## src/rtl/rgb_status_pwm.sv

```systemverilog
// Status-to-LED encoder: latches a 2-bit self-test status and drives the three
// RGB PWM enables with period-aligned brightness and blink patterns.
module rgb_status_pwm #(
    parameter int unsigned PWM_BITS  = 8,
    parameter int unsigned PWM_DIV   = 1,
    parameter int unsigned BLINK_DIV = 12000000
) (
    input  logic                clk,
    input  logic                reset,
    input  logic                i_status_valid,
    input  logic [1:0]          i_status,
    input  logic [PWM_BITS-1:0] i_duty,
    output logic                o_pwm_r,
    output logic                o_pwm_g,
    output logic                o_pwm_b,
    output logic [1:0]          o_state,
    output logic                o_period
);

    localparam int unsigned PRE_W = (PWM_DIV > 1) ? $clog2(PWM_DIV) : 1;
    localparam int unsigned BLK_W = $clog2(BLINK_DIV);
    localparam logic [PRE_W-1:0] PRE_LAST = PRE_W'(PWM_DIV - 1);
    localparam logic [BLK_W-1:0] BLK_LAST = BLK_W'(BLINK_DIV - 1);

    typedef enum logic [1:0] {
        S_IDLE = 2'd0,
        S_RUN  = 2'd1,
        S_PASS = 2'd2,
        S_FAIL = 2'd3
    } state_t;

    state_t              state_q, state_d;
    logic [PRE_W-1:0]    pre;
    logic [PWM_BITS-1:0] cnt;
    logic [BLK_W-1:0]    blk;
    logic                ph;
    logic [PWM_BITS-1:0] duty_q;
    logic [2:0]          mask_q, mask_d;
    logic                pre_wrap, period_wrap, blk_wrap;

    assign pre_wrap    = (pre == PRE_LAST);
    assign period_wrap = pre_wrap && (cnt == '1);
    assign blk_wrap    = (blk == BLK_LAST);
    assign o_state     = state_q;

    always_ff @(posedge clk or negedge reset) begin
        if (!reset) begin
            pre <= '0;
            cnt <= '0;
            blk <= '0;
            ph  <= 1'b0;
        end else begin
            pre <= pre_wrap ? '0 : pre + 1'b1;
            if (pre_wrap) cnt <= cnt + 1'b1;
            blk <= blk_wrap ? '0 : blk + 1'b1;
            if (blk_wrap) ph <= ~ph;
        end
    end

    always_ff @(posedge clk or negedge reset) begin
        if (!reset) state_q <= S_IDLE;
        else        state_q <= state_d;
    end

    // FAIL is sticky; mask is {r,g,b} and sampled from the pre-strobe state
    always_comb begin
        state_d = state_q;
        mask_d  = 3'b000;
        if (i_status_valid && state_q != S_FAIL) state_d = state_t'(i_status);
        case (state_q)
            S_IDLE:  mask_d = 3'b001;
            S_RUN:   mask_d = {2'b00, ph};
            S_PASS:  mask_d = 3'b010;
            S_FAIL:  mask_d = {ph, 2'b00};
            default: mask_d = 3'b000;
        endcase
    end

    always_ff @(posedge clk or negedge reset) begin
        if (!reset) begin
            duty_q   <= '0;
            mask_q   <= '0;
            o_period <= 1'b0;
            o_pwm_r  <= 1'b0;
            o_pwm_g  <= 1'b0;
            o_pwm_b  <= 1'b0;
        end else begin
            if (period_wrap) begin
                duty_q <= i_duty;
                mask_q <= mask_d;
            end
            o_period <= period_wrap;
            o_pwm_r  <= mask_q[2] & (cnt < duty_q);
            o_pwm_g  <= mask_q[1] & (cnt < duty_q);
            o_pwm_b  <= mask_q[0] & (cnt < duty_q);
        end
    end

endmodule

```

## config.mk

```make
export PLATFORM = asap7
export DESIGN_NAME = rgb_status_pwm
export DESIGN_NICKNAME = d
export VERILOG_FILES = /design/src/rtl/rgb_status_pwm.sv
export SDC_FILE = /design/constraint.sdc
export NUM_CORES = 1
export LEC_CHECK = 0
export BUFFER_PORTS_ARGS = -buffer_cell BUFx2_ASAP7_75t_R
export CORE_AREA = 1 1 11.1 11.3
export CORNER = TC
export DETAILED_ROUTE_END_ITERATION = 10
export DIE_AREA = 0 0 12.1 12.3
export GPL_ROUTABILITY_DRIVEN = 0
export PLACE_DENSITY = 0.58
export SYNTH_ARGS = -nofsm -noshare
export SYNTH_HDL_FRONTEND = slang
export SYNTH_SLANG_ARGS = --single-unit
```

## constraint.sdc

```tcl
# times in ps, capacitances in fF
create_clock -name clk -period 300 [get_ports clk]
set_clock_uncertainty 10 [all_clocks]
set_input_delay 15 -clock clk [delete_from_list [all_inputs] [get_ports clk]]
set_output_delay 15 -clock clk [all_outputs]
set_load 1 [all_outputs]
```

## Yosys cells after proc, flatten, opt, wreduce, memory -nomap -nowiden

Cells that the tools add are included.

| cells by class | value |
|---|---|
| reductions and logical operators | 3 |
| eq/ne operators | 6 |
| multiplexer cells | 3 |
| magnitude comparators | 1 |
| bitwise operators | 5 |
| add/sub/neg operators | 3 |

Operators with widths:

| operator | number |
|---|---|
| adder 24 x 1 -> 24 bit, second input constant | 1 |
| equality test 24 bit, second input constant | 1 |
| two-way mux 24 bit | 1 |
| one-hot mux 3 bit (4 select lines) | 1 |
| adder 8 x 1 -> 8 bit, second input constant | 1 |
| equality test 8 bit, second input constant | 1 |
| < comparator 8 bit | 1 |
| equality test 2 bit, second input constant | 2 |
| AND 1 bit | 3 |
| equality test 2 x 1 -> 1 bit, second input constant | 1 |
| logical AND 1 bit | 2 |
| logical NOT 2 bit | 1 |
| inequality test 2 bit, second input constant | 1 |
| inverter 1 bit | 2 |
| adder 1 bit, second input constant | 1 |
| two-way mux 1 bit | 1 |

| word-level totals | value |
|---|---|
| output and inout port bits | 6 |
| word-level logic and storage cells | 32 |
| register bits | 51 |
| input port bits | 13 |

## Longest topological paths before layout

Gate-level depths: netlist (run 1).

| depth | value |
|---|---|
| word-level depth | 2 |
| mapped depth | 7 |
| gate-level depth less buffers | 6 |

## Least setup slack after synthesis (run 1)

OpenSTA, ideal clock, no wires.

| timing | value |
|---|---|
| kind | register to register |
| start | reg blk[0] |
| end | reg blk[23] |
| data required time | 265.4 ps |
| buffers on the path | 1 |
| arrival time | 285.7 ps |
| clock period less this slack | 320.3 ps |
| library setup time | 24.6 ps |
| slack | -20.3 ps |
| cell stages (with the launch flop) | 7 |
| cells stage by stage | DFFASRHQNx1 > OR5x1 > OR3x1 > BUFx6f > OR4x1 > OR3x1 > AOI21x1 |

| on the way | value |
|---|---|
| longest elaborated chain between the ends | 2 |
| elaborated cells on any way between the ends | 3 |
| classes of those cells | 1 x add/sub; 1 x eq/ne; 1 x mux |

RTL lines:

| what | RTL line | text |
|---|---|---|
| from (decl) | 35 | `logic [BLK_W-1:0] blk;` |
| from (signal assigned) | 55 | `blk <= blk_wrap ? '0 : blk + 1'b1;` |
| adder 24 x 1 -> 24 bit / equality test 24 bit (equally long branches) | 55, 43 |  |
| two-way mux 24 bit (*) | 55 |  |

Mark *: on every way between the ends. The rest lies on a longest branch, timed or not.
A chain may end at the register's enable or synchronous reset.

## Worst setup path in the final report (run 1)

| timing | value |
|---|---|
| start | reg blk[1] |
| end | reg blk[23] |

Same word-level chain as after synthesis.

==> results of run 1 <==
cell families after synthesis:
group / Yosys count / synth area share, %
other: 1 / 0.1272
flip-flops: 50 / 55.13
adder cells (fa/ha/maj): 1 / 0.3817
AND/OR/NAND/NOR: 71 / 19.04
buffers and inverters: 28 / 4.241
AO/OA/AOI/OAI: 36 / 12.17
XOR/XNOR: 19 / 8.906
cell type report:
type / count / area (um2) / area share [%]
tie cells: 50 / 2.187 / 4.832
clock buffers: 7 / 0.7727 / 1.707
inverters: 24 / 1.064 / 2.352
well taps: 74 / 2.158 / 4.768
clock inverters: 1 / 0.07290 / 0.1611
flip-flops and latches: 50 / 18.95 / 41.88
repair buffers: 78 / 6.109 / 13.50
multi-input cells: 127 / 13.94 / 30.80
worst max-delay path: stages (launching register included):
cell,delay (ps)
DFFASRHQNx1,68
OR5x1,57
OR3x2,49
OR4x1,51
OR3x1,35
AOI21x1,13
path summary, 6_finish.rpt:
path,start,end,slack [ps],cells after the start
worst max-delay path,blk[1]$_DFF_PN0_,blk[23]$_DFF_PN0_,-3,5
worst min register to register,mask_q[2]$_DFFE_PN0P_,mask_q[2]$_DFFE_PN0P_,46,1
min in group clk,i_status[1],o_state[1]$_DFFE_PN0P_,6,5
max in group asynchronous,reset,blk[18]$_DFF_PN0_,236,2
worst max register to register,blk[1]$_DFF_PN0_,blk[23]$_DFF_PN0_,-3,5
worst min-delay path,reset,cnt[3]$_DFF_PN0_,0.5,2
power by group through the flow:
stage                     Sequential [uW]  Combinational [uW]  Clock (uW)
after floorplan                       120                4.43           0
after global placement                120                11.0           0
after detailed placement              120                11.1           0
after CTS                             115                17.7         112
after global routing                  115                19.2         117
final                                 115                17.8         109
synth_stat cells, drive strengths merged (5+ instances only):
library cell	n	area [um2]
OAI21	11	1.283
OA21	8	0.8165
DFFASRHQN	50	18.95
INV	24	1.064
AND2	9	0.7873
NAND2	14	1.225
XNOR2	11	1.779
AOI21	5	0.5832
OR2	7	0.6124
OR3	14	1.225
OR4	7	0.7144
XOR2	8	1.283
OR5	7	0.8165
AND3	7	0.6124
cell usage in the layout, fill, tap and decap left out, drive strengths merged:
| master | Yosys | routed |
|---|---|---|
| AND2 | 9 | 9 |
| AND3 | 7 | 7 |
| AND4 | 2 | 2 |
| AO21 | 4 | 4 |
| AO22 | 2 | 2 |
| AOI21 | 5 | 5 |
| BUF | 4 | 85 |
| DFFASRHQN | 50 | 50 |
| INV | 24 | 25 |
| MAJ | 1 | 1 |
| NAND2 | 14 | 14 |
| NOR2 | 4 | 4 |
| OA21 | 8 | 8 |
| OA211 | 3 | 3 |
| OA22 | 1 | 1 |
| OA222 | 1 | 1 |
| OA31 | 1 | 1 |
| OAI21 | 11 | 11 |
| OR2 | 7 | 7 |
| OR3 | 14 | 14 |
| OR4 | 7 | 7 |
| OR5 | 7 | 7 |
| TIEHI | 1 | 50 |
| XNOR2 | 11 | 11 |
| XOR2 | 8 | 8 |
sequential cells by signal, indices dropped and copies added (netlist names):
register and count:
o_pwm_r 1, o_pwm_g 1, o_period 1, cnt 8
o_pwm_b 1, o_state 2, mask_q 3, blk 24
duty_q 8, ph 1
timing repair:
item                                   CTS  global route
hold buffers                            33             0
pin swaps                                4             4
setup buffers                            2             3
setup endpoints to repair                5             9
endpoints found under the hold margin   60             0
resized for setup                        1             1
metrics by stage:
| stage | power (uW) | setup TNS, ps | hold WS (ps) | util, % | setup WS (ps) |
|---|---|---|---|---|---|
| floorplan | 124.3 | -63.89 | -16.16 | - | -17.04 |
| global placement | 130.9 | 0 | 28.93 | 41.38 | 1.971 |
| detailed placement | 130.9 | -5.425 | 29.60 | 41.38 | -3.855 |
| CTS | 244.5 | -4.400 | 3.487 | 44.81 | -4.400 |
| global route | 251.3 | -12.75 | 1.775 | 45.10 | -8.318 |
| finish | 242.0 | -2.556 | 0.4533 | 45.10 | -2.556 |
per-layer routing:
metal	global-route usage [%]	wire length [um]	up-vias
M1	-	-	904
M7	0	0	-
M4	1.462	27	16
M6	0	0	0
M5	1.314	14	0
M2	10.26	217	1239
M3	10.15	288	67
==> impl_metrics.toml, run 1 <==
[global_route]
overflow = 0
grt_usage_pct = 4.765
grt_max_degree = 51
grt_pass1_wl_um = 936
grt_pass1_vias = 2162

[run_status]
status = "finished, violations left"
violations = "setup timing"

[timing]
fin_ws_ps = -2.556
maxSlewViolCount = 0
max_freq_mhz = 3305
setup_viol_count_final = 1
tightest_slew_ps = 216.8
relSlewSlack_pct = 32.24
post-route-period-util_pct = 100.9
hold_viol_final = 0
rsz0062_at_grt = "true"
finalCriticalPeriod_ps = 302.6

[power]
powerDensity_mw_per_mm2 = 5347
max-vdd-ir-drop_v = 0.002515
sequentialPowerShare_pct = 47.6
power.net_switching_uw = 73.26
clock_power_share_pct = 45.0
switching_share_pct = 30.28
p_leak_uw = 0.03688
p_int_uw = 168.7
p_comb_share_pct = 7.4

[setup_path]
crit_required_ps = 330
path_class = "register to register"
path_max_fanout = 7
startpoint_type = "register"
critPathArrivalTime_ps = 332
critical_path.endpoint_type = "register"

[die]
die_width_um = 12.10
dieArea_um2 = 148.8
io_pins = 19
row_count = 37
core_area_um2 = 100.3
initial_utilization_pct = 34.26
chipHeight_um = 12.30

[finish]
drive_gt1_share_pct = 40.65
area_growth_pct = 31.64
diodes = 0
fillCellCount = 537
design_area_um2 = 45.26
final_nets = 349
fin_cells = 411

[synthesis]
syn-mean-instance-area_um2 = 0.1669
synth_cell_types = 29
synth_area_um2 = 34.38
ys.flop_type = "DFFASRHQNx1"
async_flop_share_pct = 100.0
yosysWarnings = 1
synthCells = 206
ys_seq_area_share_pct = 55.13
ys_ff_latch = 50

[detailed_routing]
avgViaCountPerCell = 5.416
drt_first_pass_iters = 3
drt_iter0_markers = 35
wl_um = 547
antenna_left = 0
via_count = 2226
routedWlPerCell_um = 1.331
drc = 0

[run]
maxCapViolCount = 0

[clock_network]
cts_root_buf = "BUFx2"
insertion_delay_ps = 59
tritoncts = "built"
cts-buffers-inserted = 5
cts_max_level = 2
clock_sinks = 50
cts_buffer_depth = 2
clk_pin_slew_worst_paths_ps = 43

[place]
dp_cells = 365
hpwl_um = 379.8
placedInstanceArea_um2 = 41.52
io_buffer_count = 18

[worst_hold_path]
hold_path_class = "primary input to async pin"
(Power assumes the default switching activity.)
==> run 2: changes to the inputs <==
ABC_AREA = 1   (was default)
CORE_AREA = 1 1 12.2 12.4   (was 1 1 11.1 11.3)
DIE_AREA = 0 0 13.2 13.4   (was 0 0 12.1 12.3)
SKIP_LAST_GASP = 1   (was default)
==> impl_metrics.toml, run 2 <==
[detailed_routing]
wl_um = 645
antenna_left = 0
wl_m2_um = 275
avgViaCountPerCell = 5.346
drt_first_pass_iters = 3
wl_m3_um = 326
drt_iter0_markers = 20
drc = 0
routedWlPerCell_um = 1.330
via_count = 2593
dr_wl_m4_um = 23

[run_status]
status = "finished, violations left"
violations = "hold timing"

[timing]
hold_viol_final = 7
finalCriticalPeriod_ps = 284.7
fin_setup_tns_ps = 0
tightest_slew_ps = 221.4
post-route-period-util_pct = 94.89
whs_ps = -0.5103
rsz0062_at_grt = "false"
setup_viol_count_final = 0
relSlewSlack_pct = 30.81
max_freq_mhz = 3513
maxSlewViolCount = 0

[synthesis]
synthXorXnorAreaFrac_pct = 8.601
synthCells = 290
synth_cell_types = 28
async_flop_share_pct = 100.0
syn-mean-instance-area_um2 = 0.1485
yosys-top-cells-count = "DFFASRHQNx1, INVx1, NOR2x1, NAND2x1, NAND3x1"
synth_comb_area_leader = "simple AND/OR/NAND/NOR gates"
ys_top_cells_by_area = "DFFASRHQNx1, NOR2x1, NAND3x1"
yosysWarnings = 1
synth_top_area_cell = "DFFASRHQNx1"
synth_most_common_cell = "DFFASRHQNx1"
ys.flop_type = "DFFASRHQNx1"
synth_fa_ha_area_share_pct = 0.9143
ys_seq_area_share_pct = 44.02
synth_compound_area_share_pct = 8.737
synth-simple-area-share_pct = 31.66
ys_ff_latch = 50
synth_area_um2 = 43.06
synthDominantCellAreaShare_pct = 44.02

[power]
p_int_uw = 179.6
switching_share_pct = 30.48
max-vdd-ir-drop_v = 0.003978
clock_power_share_pct = 45.1
power.net_switching_uw = 78.79
sequentialPowerShare_pct = 48.7
p_leak_uw = 0.04005
powerDensity_mw_per_mm2 = 4909
p_comb_share_pct = 6.3

[clock_network]
clk_pin_slew_worst_paths_ps = 30
insertion_delay_ps = 61
tritoncts = "built"
cts-buffers-inserted = 5
cts_setup_buffers = 0
clock_sinks = 50
cts_buffer_depth = 2
cts-resized-gates = 0
cts_max_level = 2
cts_root_buf = "BUFx4"

[setup_path]
cp_slowest_cell = "DFFASRHQNx1"
path_max_fanout = 5
startpoint_type = "register"
critPathArrivalTime_ps = 332
crit_chain = "NOR3x1 -> NAND3x1 -> NOR3x1 -> BUFx3 -> NAND3x1 -> BUFx2 -> NAND2x1"
crit_required_ps = 347
critical_path.endpoint_type = "register"
path_class = "register to register"
critical-path-max-stage-delay_ps = 85

[finish]
diodes = 0
final_nets = 415
layout_common_cells = "DFFASRHQNx1, TIEHIx1, BUFx2"
reg_top3 = "blk x24, cnt x8, duty_q x8"
area_growth_pct = 22.28
top_register = "blk"
fillCellCount = 647
largest_reg_flops = 24
fin_cells = 485
drive_gt1_share_pct = 29.28

[global_route]
grt_pass1_wl_um = 1133
grt_usage_pct = 4.986
overflow = 0
grt_pass1_vias = 2538
grt_max_degree = 51

[place]
dp_cells = 445
hpwl_um = 493.3
io_buffer_count = 18

[die]
io_pins = 19
dieArea_um2 = 176.9
initial_utilization_pct = 34.96
die_width_um = 13.20
row_count = 41
chipHeight_um = 13.40
core_area_um2 = 123.1

[run]
maxCapViolCount = 0

[worst_hold_path]
hold_path_class = "primary input to async pin"
run 2: cell types whose count changed after synthesis, sizes merged, moves of 8 or more:
cell / change
OR3: -12
OAI21: +8
XOR2: +12
NOR2: +41
NAND2: +20
INV: +20
XNOR2: -8
NAND3: +20
run 2: cell families (layout without fill, tap and decap cells):
kind of cell,after synthesis,in the layout
simple gates,129,129
buf+inv,51,115
flops,50,50
compound gates,33,33
xor+xnor,23,23
fa+ha+maj,3,3
other cells,1,50
run 2: worst paths after layout:
path,cells past startpoint,slack [ps],to,startpoint
setup / recovery,7,15,duty_q[7]$_DFFE_PN0P_,cnt[0]$_DFF_PN0_
min in group clk,5,13,o_state[1]$_DFFE_PN0P_,i_status[1]
hold reg to reg,1,47,o_pwm_r$_DFF_PN0_,mask_q[2]$_DFFE_PN0P_
max in group asynchronous,2,236,blk[5]$_DFF_PN0_,reset
hold / removal,2,-0.5,o_period$_DFF_PN0_,reset
setup reg to reg,7,15,duty_q[7]$_DFFE_PN0P_,cnt[0]$_DFF_PN0_
run 2: power by group through the flow:
stage | clock network [uW] | logic [uW] | registers, uW
CTS | 119 | 16.1 | 126
global placement | 0 | 11.4 | 130
detailed placement | 0 | 11.4 | 130
finish | 117 | 16.2 | 126
global route | 127 | 17.5 | 126
floorplan | 0 | 4.43 | 130
run 2: per-stage QoR:
| step | area, um2 | power (uW) | util, % | setup WS [ps] |
|---|---|---|---|---|
| 2_1_floorplan | 45.20 | 134.6 | - | 39.87 |
| 3_3_place_gp | 49.41 | 141.6 | 40.13 | 34.82 |
| 3_5_place_dp | 49.41 | 141.6 | 40.13 | 28.26 |
| 4_1_cts | 52.65 | 261.2 | 42.75 | 15.97 |
| 5_1_grt | 52.65 | 269.8 | 42.75 | 2.597 |
| 6_report | 52.65 | 258.5 | 42.75 | 15.32 |
run 2: metal layers:
layer | global-route usage, % | share of wire [%]
M5 | 1.593 | 2.9
M7 | 0 | 0
M2 | 10.90 | 43
M6 | 0 | 0
M4 | 1.915 | 3.6
M3 | 10.02 | 51
run 2: timing repair:
item                                    in CTS  in global routing
hold endpoints to repair                    60                  0
hold buffers                                32                  0
endpoints found under the setup margin       0                  0
run 2: final cells by class:
cell class | instances | area, um2 | share of cell area [%]
clock inverter | 2 | 0.1895 | 0.3600
tie | 50 | 2.187 | 4.154
multi-input combinational | 188 | 21.49 | 40.82
tap | 82 | 2.391 | 4.542
timing repair buffer | 63 | 4.782 | 9.083
sequential | 50 | 18.95 | 36.00
inverter | 44 | 1.939 | 3.683
clock buffer | 6 | 0.7144 | 1.357
run 2: critical path: cells and delay by family, from the launching register on:
family / cells / cell delay [ps]
buffers and inverters: 2 / 61
AND/OR/NAND/NOR: 5 / 124
flip-flops: 1 / 85
==> run 3: changes to the inputs <==
MAX_ROUTING_LAYER = M5   (was default)
clock period = 240 ps   (was 300 ps; I/O delays follow)
==> impl_metrics.toml, run 3 (same netlist as run 2, synthesis figures left out) <==
[global_route]
grt_usage_pct = 6.663
grt_pass1_wl_um = 1197
grt_pass1_vias = 2768
use_m2_pct = 10.66
grt_busiest_layer = "M3"
m4_usage_pct = 1.514
use_m3_pct = 11.33
grt_max_degree = 51
overflow = 0

[timing]
fin_ws_ps = -4.944
hold_viol_final = 0
post-route-period-util_pct = 102.1
max_freq_mhz = 4083
tightest_slew_ps = 222.7
maxSlewViolCount = 0
whs_ps = 9.632
rsz0062_at_grt = "true"
setup_viol_count_final = 20
finalCriticalPeriod_ps = 244.9
relSlewSlack_pct = 30.42

[place]
dp_cells = 488
io_buffer_count = 18
placedInstanceArea_um2 = 53.64
place_ws_ps = -9.269
hpwl_um = 508.3

[finish]
diodes = 0
fillCellCount = 618
mostFrequentLayoutCell = "BUFx3"
regArea_um2 = 18.95
multiInputGateArea_um2 = 23.08
layout_common_cells = "BUFx3, BUFx2, DFFASRHQNx1, TIEHIx1, NOR2x1"
fin_util_pct = 48.88
drive_gt1_share_pct = 42.61
area_growth_pct = 39.79
reg_top3 = "blk x24, cnt x8, duty_q x8"
largest_reg_flops = 24
fin_cells = 549
design_area_um2 = 60.19
final_nets = 479
top_register = "blk"

[setup_path]
reg2reg_from = "cnt[0]$_DFF_PN0_"
path_max_fanout = 8
startpoint = "cnt[0]$_DFF_PN0_"
critPathArrivalTime_ps = 278
crit_required_ps = 273
worst_r2r_endpoint = "duty_q[5]$_DFFE_PN0P_"
startpoint_type = "register"
r2r_slack_ps = -5
path_class = "register to register"
worstRegToRegCells = 7
critical_path.endpoint_type = "register"
setup.worst_path.end = "duty_q[5]$_DFFE_PN0P_"

[detailed_routing]
drt_iter0_markers = 26
routedWlPerCell_um = 1.275
drt_first_pass_iters = 2
wl_um = 700
avgViaCountPerCell = 5.193
antenna_left = 0
via_count = 2851
drc = 0

[run_status]
violations = "setup timing"
status = "finished, violations left"

[die]
die_width_um = 13.20
core_area_um2 = 123.1
row_count = 41
io_pins = 19
initial_utilization_pct = 34.96
dieArea_um2 = 176.9
chipHeight_um = 13.40

[clock_network]
insertion_delay_ps = 60
cts-buffers-inserted = 5
clock_sinks = 50
cts_root_buf = "BUFx4"
cts_buffer_depth = 2
clk_pin_slew_worst_paths_ps = 30
cts_max_level = 2
tritoncts = "built"

[worst_hold_path]
hold_path_class = "primary input to register"

[run]
maxCapViolCount = 0

[power]
max-vdd-ir-drop_v = 0.004180
p_leak_uw = 0.05459
powerDensity_mw_per_mm2 = 5405
==> run 3: critical path, cell delays in order, from the launching register on <==
cell and delay, ps:
DFFASRHQNx1 73, BUFx3 29, NOR3x2 13, NAND3x1 16, NOR3x1 22, BUFx6f 35
NAND3x2 12, NAND2x1 13
==> run 3: area by class of cell <==
class                   instances  share of cell area [%]
clock buffers                   6                   1.139
clock inverters                 2                  0.3391
inverters                      44                   3.295
multi-input cells             188                   38.35
flip-flops and latches         50                   31.49
well taps                      82                   3.973
tie cells                      50                   3.634
repair buffers                127                   17.78
==> run 3: metrics by stage <==
stage	total power [uW]	setup TNS (ps)
after floorplan	168.3	-321.6
after global placement	177.7	-53.72
after detailed placement	177.7	-125.8
after CTS	330.0	-105.2
after global routing	338.7	-255.3
final	325.3	-49.66
==> run 3: worst min path at each step <==
stage | start | cells past startpoint | slack (ps) | to
global placement | i_status[1] | 2 | 27 | o_state[1]$_DFFE_PN0P_
CTS | i_status[0] | 5 | 7 | o_state[0]$_DFFE_PN0P_
floorplan | reset | 0 | -19 | blk[0]$_DFF_PN0_
finish | i_status[1] | 5 | 10 | o_state[1]$_DFFE_PN0P_
global route | i_status[1] | 5 | 6 | o_state[1]$_DFFE_PN0P_
detailed placement | i_status[0] | 2 | 27 | o_state[0]$_DFFE_PN0P_
==> run 3: metal layers <==
layer	routed length, um	vias to the layer above	part of all wire (%)
M7	0	-	0
M6	0	0	0
M5	13	0	1.9
M4	38	16	5.4
M3	375	74	54
M2	273	1573	39
M1	-	1188	-
==> run 3: report_power, final <==
| group | internal, uW | total [uW] | switching [uW] |
|---|---|---|---|
| logic | 9.77 | 24.5 | 14.7 |
| clock network | 57.4 | 144 | 86.2 |
| registers | 157 | 157 | 0 |
| total | 224 | 325 | 101 |
==> run 3: timing repair <==
action	in CTS	in global routing
hold buffers	34	0
hold endpoints to repair	60	0
gates resized for setup	9	8
pin swaps	27	16
setup buffers	11	8
endpoints found under the setup margin	27	27
